[config.mk]
export PLATFORM = asap7
export DESIGN_NAME = mult_rep_add_ctrl
export DESIGN_NICKNAME = d
export VERILOG_FILES = /design/src/rtl/mult_pkg.sv /design/src/rtl/mult_rep_add_ctrl.sv
export SDC_FILE = /design/constraint.sdc
export NUM_CORES = 1
export LEC_CHECK = 0
export BUFFER_PORTS_ARGS = -buffer_cell BUFx2_ASAP7_75t_R
export CORE_MARGIN = 3
export CORE_UTILIZATION = 55
export CORNER = TC
export DETAILED_ROUTE_END_ITERATION = 8
export PLACE_DENSITY = 0.84
export SYNTH_ARGS = -nofsm -noshare
export SYNTH_HDL_FRONTEND = slang
export SYNTH_SLANG_ARGS = --single-unit
[constraint.sdc]
# times in ps, capacitances in fF
create_clock -name clk -period 632 [get_ports clk]
set_input_delay 31.6 -clock clk [delete_from_list [all_inputs] [get_ports clk]]
set_output_delay 31.6 -clock clk [all_outputs]
set_load 5 [all_outputs]
[src/rtl/mult_pkg.sv]
// Shared types for the repeated-addition multiplier: controller state encoding
// and the datapath width.
package mult_pkg;

    localparam int DATA_W = 16;

    typedef enum logic [2:0] {
        IDLE   = 3'd0,
        LOAD_A = 3'd1,
        LOAD_B = 3'd2,
        ADD    = 3'd3,
        DONE   = 3'd4,
        ERR    = 3'd5
    } state_e;

endpackage

[src/rtl/mult_rep_add_ctrl.sv]
// Control FSM for the repeated-addition multiplier: captures A then B from the
// shared bus, strobes P <= P + A / B-- until eqz, with abort and a watchdog.
module mult_rep_add_ctrl
    import mult_pkg::*;
#(
    parameter int           W        = DATA_W,
    parameter logic [W-1:0] MAX_ITER = {W{1'b1}}
) (
    input  logic         clk,
    input  logic         rst_n,
    input  logic         start,
    input  logic         abort,
    input  logic         in_valid,
    input  logic         eqz,
    output logic         in_ready,
    output logic         LdA,
    output logic         LdB,
    output logic         LdP,
    output logic         clrP,
    output logic         decB,
    output logic         busy,
    output logic         done,
    output logic         err,
    output logic [W-1:0] iter_cnt
);

    state_e       state_q, state_d;
    logic [W-1:0] iter_cnt_q, iter_cnt_d;

    always_ff @(posedge clk) begin
        if (!rst_n) begin
            state_q    <= IDLE;
            iter_cnt_q <= '0;
        end else begin
            state_q    <= state_d;
            iter_cnt_q <= iter_cnt_d;
        end
    end

    always_comb begin
        state_d    = state_q;
        iter_cnt_d = iter_cnt_q;
        in_ready   = 1'b0;
        LdA        = 1'b0;
        LdB        = 1'b0;
        LdP        = 1'b0;
        clrP       = 1'b0;
        decB       = 1'b0;
        busy       = 1'b0;
        done       = 1'b0;
        err        = 1'b0;

        case (state_q)
            IDLE: begin
                if (start) begin
                    state_d    = LOAD_A;
                    iter_cnt_d = '0;
                end
            end
            LOAD_A: begin
                busy     = 1'b1;
                in_ready = 1'b1;
                LdA      = in_valid;
                if (in_valid) state_d = LOAD_B;
            end
            LOAD_B: begin
                busy     = 1'b1;
                in_ready = 1'b1;
                LdB      = in_valid;
                clrP     = in_valid;
                if (in_valid) state_d = ADD;
            end
            ADD: begin
                busy = 1'b1;
                // eqz is checked first so B=0 never adds and B never wraps
                if (eqz) begin
                    state_d = DONE;
                end else if (iter_cnt_q < MAX_ITER) begin
                    LdP        = 1'b1;
                    decB       = 1'b1;
                    iter_cnt_d = iter_cnt_q + W'(1);
                end else begin
                    state_d = ERR;
                end
            end
            DONE: begin
                busy    = 1'b1;
                done    = 1'b1;
                state_d = IDLE;
            end
            ERR: begin
                err = 1'b1;
                if (start) begin
                    state_d    = LOAD_A;
                    iter_cnt_d = '0;
                end
            end
            default: state_d = IDLE;
        endcase

        // Abort overrides everything except in IDLE, where start must win
        if (abort && (state_q != IDLE)) begin
            state_d    = IDLE;
            iter_cnt_d = iter_cnt_q;
            in_ready   = 1'b0;
            LdA        = 1'b0;
            LdB        = 1'b0;
            LdP        = 1'b0;
            clrP       = 1'b0;
            decB       = 1'b0;
            done       = 1'b0;
        end
    end

    assign iter_cnt = iter_cnt_q;

endmodule

---- Yosys cells after proc, flatten, opt, wreduce, memory -nomap -nowiden ----
Cells that the tools add are included.
storage, ports and cells
  bits of input ports ..................... 6
  register bits after elaboration ......... 19
  output and inout bits ................... 25
cells by class
  bitwise gates (word level) .............. 2
  add/subtract/negate cells ............... 1
  reduce and logical (&&, ||, !) cells .... 10
  order comparisons ....................... 1
  equality and inequality tests ........... 11
  muxes and demuxes ....................... 24
operator list
  cell                                                                   count
  16-bit 2-to-1 mux                                                      3
  16-bit one-hot mux with 2 select lines                                 1
  16-bit by 1-bit adder with 16-bit output, second input constant        1
  16-bit < comparator, second input constant                             1
  3-bit 2-to-1 mux                                                       5
  1-bit 2-to-1 mux                                                       14
  3-bit one-hot mux with 4 select lines                                  1
  2-bit != test, second input constant                                   4
  3-bit by 2-bit equality test with 1-bit output, second input constant  2
  3-bit equality test, second input constant                             2
  2-bit OR reduction                                                     3
  5-bit AND reduction                                                    1
  4-bit AND reduction                                                    1
  4-bit OR reduction                                                     1
  3-bit by 1-bit equality test with 1-bit output, second input constant  1
  3-bit logical NOT                                                      1
  3-bit != test, second input constant                                   1
  3-bit nonzero test                                                     1
  2-bit by 1-bit != test with 1-bit output, second input constant        1
  1-bit inverter                                                         2
  2-bit nonzero test                                                     1
  1-bit logical AND                                                      1

---- Longest topological paths before layout ----
Gate-level depths: netlist of the first run.
  depth after elaboration ................. 5
  depth in mapped cells ................... 7
  gate-level depth less buffers ........... 5

---- Worst setup path after synthesis of the first run ----
No wires, ideal clock.
  path type ............................... flip-flop to output port
  start point ............................. register iter_cnt_q[6], in the netlist iter_cnt[6]
  end point ............................... output port decB
  arrival time ............................ 249.3 ps
  cell stages (with the launch flop) ...... 6
  data required time ...................... 600.4 ps
  setup slack ............................. 351.1 ps
  cell sequence ........................... DFFHQNx1 OR5x1 NOR2x1 AO32x2 NOR2x2 BUFx2
between the ends
  longest elaborated chain between the ends .. 5
ends and longest elaborated chain
  item                            RTL line                 source
  from (decl)                     mult_rep_add_ctrl.sv:28  logic [W-1:0] iter_cnt_q, iter_cnt_d;
  from (signal assigned)          mult_rep_add_ctrl.sv:36  iter_cnt_q <= iter_cnt_d;
  16-bit < comparator             mult_rep_add_ctrl.sv:78  end else if (iter_cnt_q < MAX_ITER) begin
  1-bit 2-to-1 mux (4 in series)  n/a
  to (decl)                       mult_rep_add_ctrl.sv:20  output logic decB,
No other way between the ends.

---- Worst setup path in the final report of the first run ----
  start point ............................. register state_q[0]
  end point ............................... output port LdP
between the ends
  longest elaborated chain between the ends .. 3
ends and longest elaborated chain
  item                                                                                  RTL line                                           source
  from (decl)                                                                           mult_rep_add_ctrl.sv:27                            state_e state_q, state_d;
  from (signal assigned)                                                                mult_rep_add_ctrl.sv:35                            state_q <= state_d;
  3-bit by 2-bit equality test with 1-bit output or 3-bit nonzero test (tied branches)  mult_rep_add_ctrl.sv:53, mult_rep_add_ctrl.sv:102
  1-bit 2-to-1 mux or 1-bit logical AND (tied branches)                                 mult_rep_add_ctrl.sv:53, mult_rep_add_ctrl.sv:102
  1-bit 2-to-1 mux *                                                                    mult_rep_add_ctrl.sv:102                           if (abort && (state_q != IDLE)) begin
  to (decl)                                                                             mult_rep_add_ctrl.sv:18                            output logic LdP,
Mark *: on every way between the ends. The rest lies on a longest branch, timed or not.

==> results.md, run 1 <==
- M4 WL: 64 um
- Wirelength per Cell: 1.90 um
- Core Region: 28.5 um^2
- CTS tree: done
- Crit Path Category: flip-flop to output port
- Setup Viol. Count Final: 0
- Starting DRT DRC Count: 21
- Critical R2R Launch: state_q[0]
- Crit-path cells: INVx1 -> AND3x1 -> AO32x2 -> NOR2x2 -> BUFx2
- Clock Skew: 3.42 ps
- Root cell of the clock tree: BUFx2
- Worst path arrival time: 411 ps
- Final hold vios: 0
- #FFs+latches synth: 19
- RSZ-0062 raised after global routing: false
- Worst reg2reg path depth: 5
- Worst r2r dst: iter_cnt[12]
- Pin count of the biggest net entering global routing: 25
- Post-route ant nets: 0
- Crit path to: LdP
- Row Count: 19
- Vias/cell: 7.11
- Top cell type's share of synthesized area: 31.9%
- Postcts setup bufs: 0
- Status: completed
- Startpoint types: flip-flop
- Sequential area share after synthesis: 31.9%
- Unique masters post-synth: 27
- GRT overflow: 0
- CTS Hold Buffers Added: 0
- Residual DRC count: 0
- Crit-path max FO: 21
- CTS H-tree lvls: 1
- # IOs: 31
- Worst hold path class: input port to flip-flop
- Setup TNS: 0 ps
- Inserted Diodes: 0
- Top post-synthesis cells by count: INVx1, DFFHQNx1, AND3x1, AO21x1
- Achievable Freq: 2260 MHz
- Total Routing Usage GR: 3.46%
- Area contributors post-synth: DFFHQNx1, AND3x1, AO21x1, INVx1, OAI21x1
- CP required: 600 ps
- Post-DP HPWL: 322 um
- Worst path bufs/invs: 2
- Avg Inst Size Synth: 0.115 um^2
- Worst-Skew Late Latency: 46 ps
- Top-count cell post-synth: INVx1
- Clock-pin slew on the worst setup and hold paths: 32 ps
- Max Cap Viol: 0
- CP Launch Point: state_q[0]
- Area of the die: 135 um^2
- Post-CTS sizing: 0
- Min Tclk post-route: 442 ps
- Vias: 1507
- Relative slew slack: 68.9%
- Top delay family on crit path: simple AND/OR/NAND/NOR gates
- Share of layout cells above drive strength 1: 30.5%
- Worst setup EP type: output port
- Detailed Route WL: 403 um
- Largest area contributor in the netlist: DFFHQNx1
- First-pass DRT Iterations: 2
- Power density over cell area: 3470 nW/um^2
- Worst path max stage delay: 90 ps
- M3 wire length: 188 um
- Nets: 181
- Pins Over Slew Limit: 0
- P&R area growth vs syn: 14.7%
- Synth Flop Type: DFFHQNx1
- TritonCTS Buffers: 3
- Starting Density: 60.9%
- Gp weighted congestion: 0.533
- Leakage power: 0.0178 uW
- I/O Buffers: 30
- First-pass GRT wire length: 623 um
- Vias in the first global route: 1338
- Crit path depth: 5
- Clock Path Buffers: 2
- Die W: 11.6 um
- Mapped Nets: 157
- Util after Layout: 69.9%
- Clock sink count: 19
- Async S/R FF share, synth: 0%
- Yosys warns: 1
- Die height: 11.6 um
- Fillers: 166
- Routed length on M2: 126 um
- Mapped Cells: 151
- R2r setup slk: 264 ps
- CP max stage cell: DFFHQNx1
- Post-Syn Area: 17.4 um^2
- Final worst-path cycle share: 70.0%
- Tightest Pin Transition: 99.6 ps
- VDD IR max: 1.68 mV
[cells in the final DEF (no fill, tap or decap), types with 2 or more instances in the layout]
cell type	count
AO32x1	7
OR2x2	5
AND5x1	4
BUFx2	34
OAI21x1	8
INVx1	26
OR3x1	8
OR5x1	2
AND2x2	3
OA21x2	4
OA211x2	3
AND4x1	5
AND3x1	14
DFFHQNx1	19
OR4x1	7
NOR2x1	3
AO21x1	14
[where the power goes]
part	internal, uW	total [uW]	switching, uW
Sequential	35.9	37.2	1.28
Combinational	6.69	14.8	8.14
Clock	6.47	17.2	10.7
Total	49.1	69.2	20.1
[worst register-to-register path, delay by kind of cell (launching register included)]
family	cells	stage delay, ps
and+or+nand+nor	2	109
DFF	1	90
AOI/OAI and AO/OA	2	123
buffers and inverters	1	45
[layer usage]
layer | global-route usage (%) | part of all wire [%] | vias up
M1 | - | - | 584
M2 | 6.36 | 31 | 800
M3 | 6.70 | 47 | 102
M4 | 2.63 | 16 | 21
M5 | 1.27 | 6.0 | 0
M6 | 0 | 0 | 0
M7 | 0 | 0 | -
[through the flow]
stage          hold WS [ps]  power [uW]  instances  area, um^2  worst slack (ps)
4_1_cts                24.4        69.1        212        19.9               193
3_3_place_gp           70.0        53.3        208        19.6               260
3_5_place_dp           70.9        53.5        208        19.6               249
2_1_floorplan          52.1        52.7        151        17.4               351
5_1_grt                24.3        71.0        212        19.9               175
6_report               25.0        69.2        212        19.9               190
[kinds of logic (layout without fill, tap and decap cells)]
| family | Yosys count | in the layout | share of synthesized area (%) |
|---|---|---|---|
| AND/OR/NAND/NOR | 55 | 55 | 30.9 |
| AO/OA/AOI/OAI | 38 | 38 | 22.9 |
| buffers and inverters | 37 | 60 | 12.5 |
| flip-flops | 19 | 19 | 31.9 |
| XOR/XNOR | 2 | 2 | 1.85 |
[state kept, by name, summed over array words and instances, names as in the netlist]
register,count
iter_cnt,16
state_q,3
[area by class of cell]
type,instances,area [um^2],share of cell area (%)
inverter,26,1.14,5.71
clock buffer,4,0.292,1.46
timing repair buffer,30,2.19,11.0
sequential,19,5.54,27.8
tap,38,1.11,5.56
multi-input combinational,95,9.67,48.5
[worst min-delay path by stage]
stage	start	to	slack, ps	cells after the start
CTS	eqz	state_q[2]	24	4
floorplan	rst_n	iter_cnt[13]	52	2
detailed placement	iter_cnt[11]	iter_cnt[11]	71	2
global placement	iter_cnt[11]	iter_cnt[11]	70	2
finish	eqz	state_q[2]	25	4
global route	eqz	state_q[2]	24	4
Power figures use the tool's default switching activity.
==> run 2, diff against run 1 <==
- CORE_UTILIZATION: 55 -> 54
- PLACE_DENSITY: 0.84 -> 0.83
- clock period: 632 -> 410 ps (I/O delays scaled with it)
==> run 2 against run 1 <==
Global-route usage about the same. Flip-flop and latch count unchanged. Largest power group unchanged. Clock-buffer cell count unchanged. Power increased by 67%. Cell count increased by 1.4%.
==> results.md, run 2 (synthesized netlist as in run 1, its figures left out) <==
- Status: completed (unchanged)
- Crit path to: decB (was LdP)
- Clock-pin slew on the worst setup and hold paths: 33 ps (was 32 ps)
- Worst path max stage delay: 84 ps (was 90 ps)
- Clock sink count: 19 (unchanged)
- Vias/cell: 6.68 (was 7.11)
- Pint: 83.5 uW (was 49.1 uW)
- Die W: 11.7 um (was 11.6 um)
- Number of flip-flops in the largest register: 16 (unchanged)
- First-pass DRT Iterations: 2 (unchanged)
- Post-route ant nets: 0 (unchanged)
- Share of layout cells above drive strength 1: 31.4% (was 30.5%)
- Final worst-path cycle share: 95.8%
- Gp weighted congestion: 0.492 (was 0.533)
- Row Count: 20 (was 19)
- Setup Viol. Count Final: 0 (unchanged)
- Worst reg2reg path depth: 5 (unchanged)
- Tightest Pin Transition: 102 ps (was 99.6 ps)
- Switching share of total power: 27.8% (was 29.1%)
- Worst r2r dst: iter_cnt[5] (was iter_cnt[12])
- Min Tclk post-route: 393 ps
- Crit-path max FO: 21 (unchanged)
- Worst-Skew Late Latency: 47 ps (was 46 ps)
- Vias in the first global route: 1296 (was 1338)
- CTS H-tree lvls: 1 (unchanged)
- TritonCTS Buffers: 3 (unchanged)
- CTS Hold Buffers Added: 0 (unchanged)
- Crit-path cells: INVx1 -> OR5x1 -> AO32x2 -> NOR2x2 -> BUFx2 (was INVx1 -> AND3x1 -> AO32x2 -> NOR2x2 -> BUFx2)
- Worst path bufs/invs: 2 (unchanged)
- Clock Power Share: 30.8% (was 24.8%)
- Pin count of the biggest net entering global routing: 25 (unchanged)
- Die height: 11.7 um (was 11.6 um)
- Detailed Route WL: 390 um (was 403 um)
- Residual DRC count: 0 (unchanged)
- Postcts setup bufs: 0 (unchanged)
- CP max stage cell: DFFHQNx2 (was DFFHQNx1)
- R2r setup slk: 81 ps (was 264 ps)
- Power density over cell area: 5720 nW/um^2 (was 3470 nW/um^2)
- Worst setup EP type: output port (unchanged)
- Crit path depth: 5 (unchanged)
- Leakage power: 0.0182 uW (was 0.0178 uW)
- Clock Path Buffers: 2 (unchanged)
- VDD IR max: 3.26 mV (was 1.68 mV)
- CP Launch Point: state_q[1] (was state_q[0])
- Commonest cells after routing, fill and taps aside: BUFx2, INVx1, DFFHQNx1 (unchanged)
- Max Cap Viol: 0 (unchanged)
- Register share of total power: 49.5% (was 53.7%)
- Commonest non-fill, non-tap cell in the layout: BUFx2 (unchanged)
- P&R area growth vs syn: 16.4% (was 14.7%)
- Inserted Diodes: 0 (unchanged)
- Worst hold path class: input port to flip-flop (unchanged)
- Area of the die: 136 um^2 (was 135 um^2)
- WHS Path Cells: 4 (unchanged)
- Starting DRT DRC Count: 46 (was 21)
- Crit Path Category: flip-flop to output port (unchanged)
- GRT overflow: 0 (unchanged)
- Clock Skew: 4.38 ps (was 3.42 ps)
- Starting Density: 57.3% (was 60.9%)
- Achievable Freq: 2550 MHz
- Total Routing Usage GR: 3.47% (was 3.46%)
- Setup TNS: 0 ps (unchanged)
- CTS tree: done (unchanged)
- Root cell of the clock tree: BUFx2 (unchanged)
- First-pass GRT wire length: 624 um (was 623 um)
- # IOs: 31 (unchanged)
- RSZ-0062 raised after global routing: false (unchanged)
- Nets: 182 (was 181)
- Net Switching: 32.2 uW (was 20.1 uW)
- Util after Layout: 66.7% (was 69.9%)
- Fillers: 171 (was 166)
- Wirelength per Cell: 1.81 um (was 1.90 um)
- Final hold vios: 0 (unchanged)
- Worst path arrival time: 372 ps (was 411 ps)
- Relative slew slack: 68.1% (was 68.9%)
- Vias: 1436 (was 1507)
- Pins Over Slew Limit: 0 (unchanged)
- Top delay family on crit path: simple AND/OR/NAND/NOR gates (unchanged)
- Startpoint types: flip-flop (unchanged)
- CP required: 390 ps (was 600 ps)
- Post-CTS sizing: 0 (unchanged)
- Post-DP HPWL: 307 um (was 322 um)
- Core Region: 30.3 um^2 (was 28.5 um^2)
- Power consumption: 116 uW (was 69.2 uW)
- Critical R2R Launch: state_q[1] (was state_q[0])
- Fraction of power consumed by combinational cells: 19.7% (was 21.4%)
- I/O Buffers: 30 (unchanged)
[run 2: through the flow]
step	worst slack [ps]	std cells	instance area, um^2	hold slack [ps]
CTS	3.34	215	20.2	11.3
global route	2.02	215	20.2	8.77
detailed placement	60.1	211	19.8	67.8
floorplan	135	151	17.4	41.0
global placement	67.8	211	19.8	68.1
finish	17.2	215	20.2	11.9
[run 2: worst min path at each step]
stage / slack [ps] / end / start
6_report: 12 / state_q[2] / eqz
5_1_grt: 9 / state_q[2] / eqz
4_1_cts: 11 / state_q[2] / eqz
3_5_place_dp: 68 / state_q[2] / eqz
3_3_place_gp: 68 / state_q[2] / eqz
2_1_floorplan: 41 / iter_cnt[13] / rst_n
[run 2: per-layer routing]
layer / routed length, um / vias to the layer above / GRT usage (%)
M1: - / 586 / -
M2: 129 / 725 / 7.18
M3: 184 / 102 / 6.15
M4: 47 / 23 / 1.78
M5: 29 / 0 / 1.92
M6: 0 / 0 / 0
M7: 0 / - / 0
[run 2: final cells by class]
cell class,instances,area [um^2],area share [%]
Clock buffer,4,0.423,2.09
Inverter,26,1.14,5.62
Multi-Input combinational cell,95,9.67,47.8
Sequential cell,19,5.55,27.5
Tap cell,40,1.17,5.77
Timing Repair Buffer,31,2.27,11.2
[run 2: worst min-delay path, delay by kind of cell]
family,cells,cell delay (ps)
AOI/OAI and AO/OA,2,20
and+or+nand+nor,1,18
buffers and inverters,1,18
[run 2: power groups by stage]
stage               logic (uW)  registers, uW  clock network (uW)
floorplan                 23.0           58.2                   0
global placement          22.6           59.7                   0
CTS                       22.8           57.2                36.3
finish                    22.8           57.3                35.6
global route              23.8           57.4                38.4
detailed placement        22.7           59.7                   0
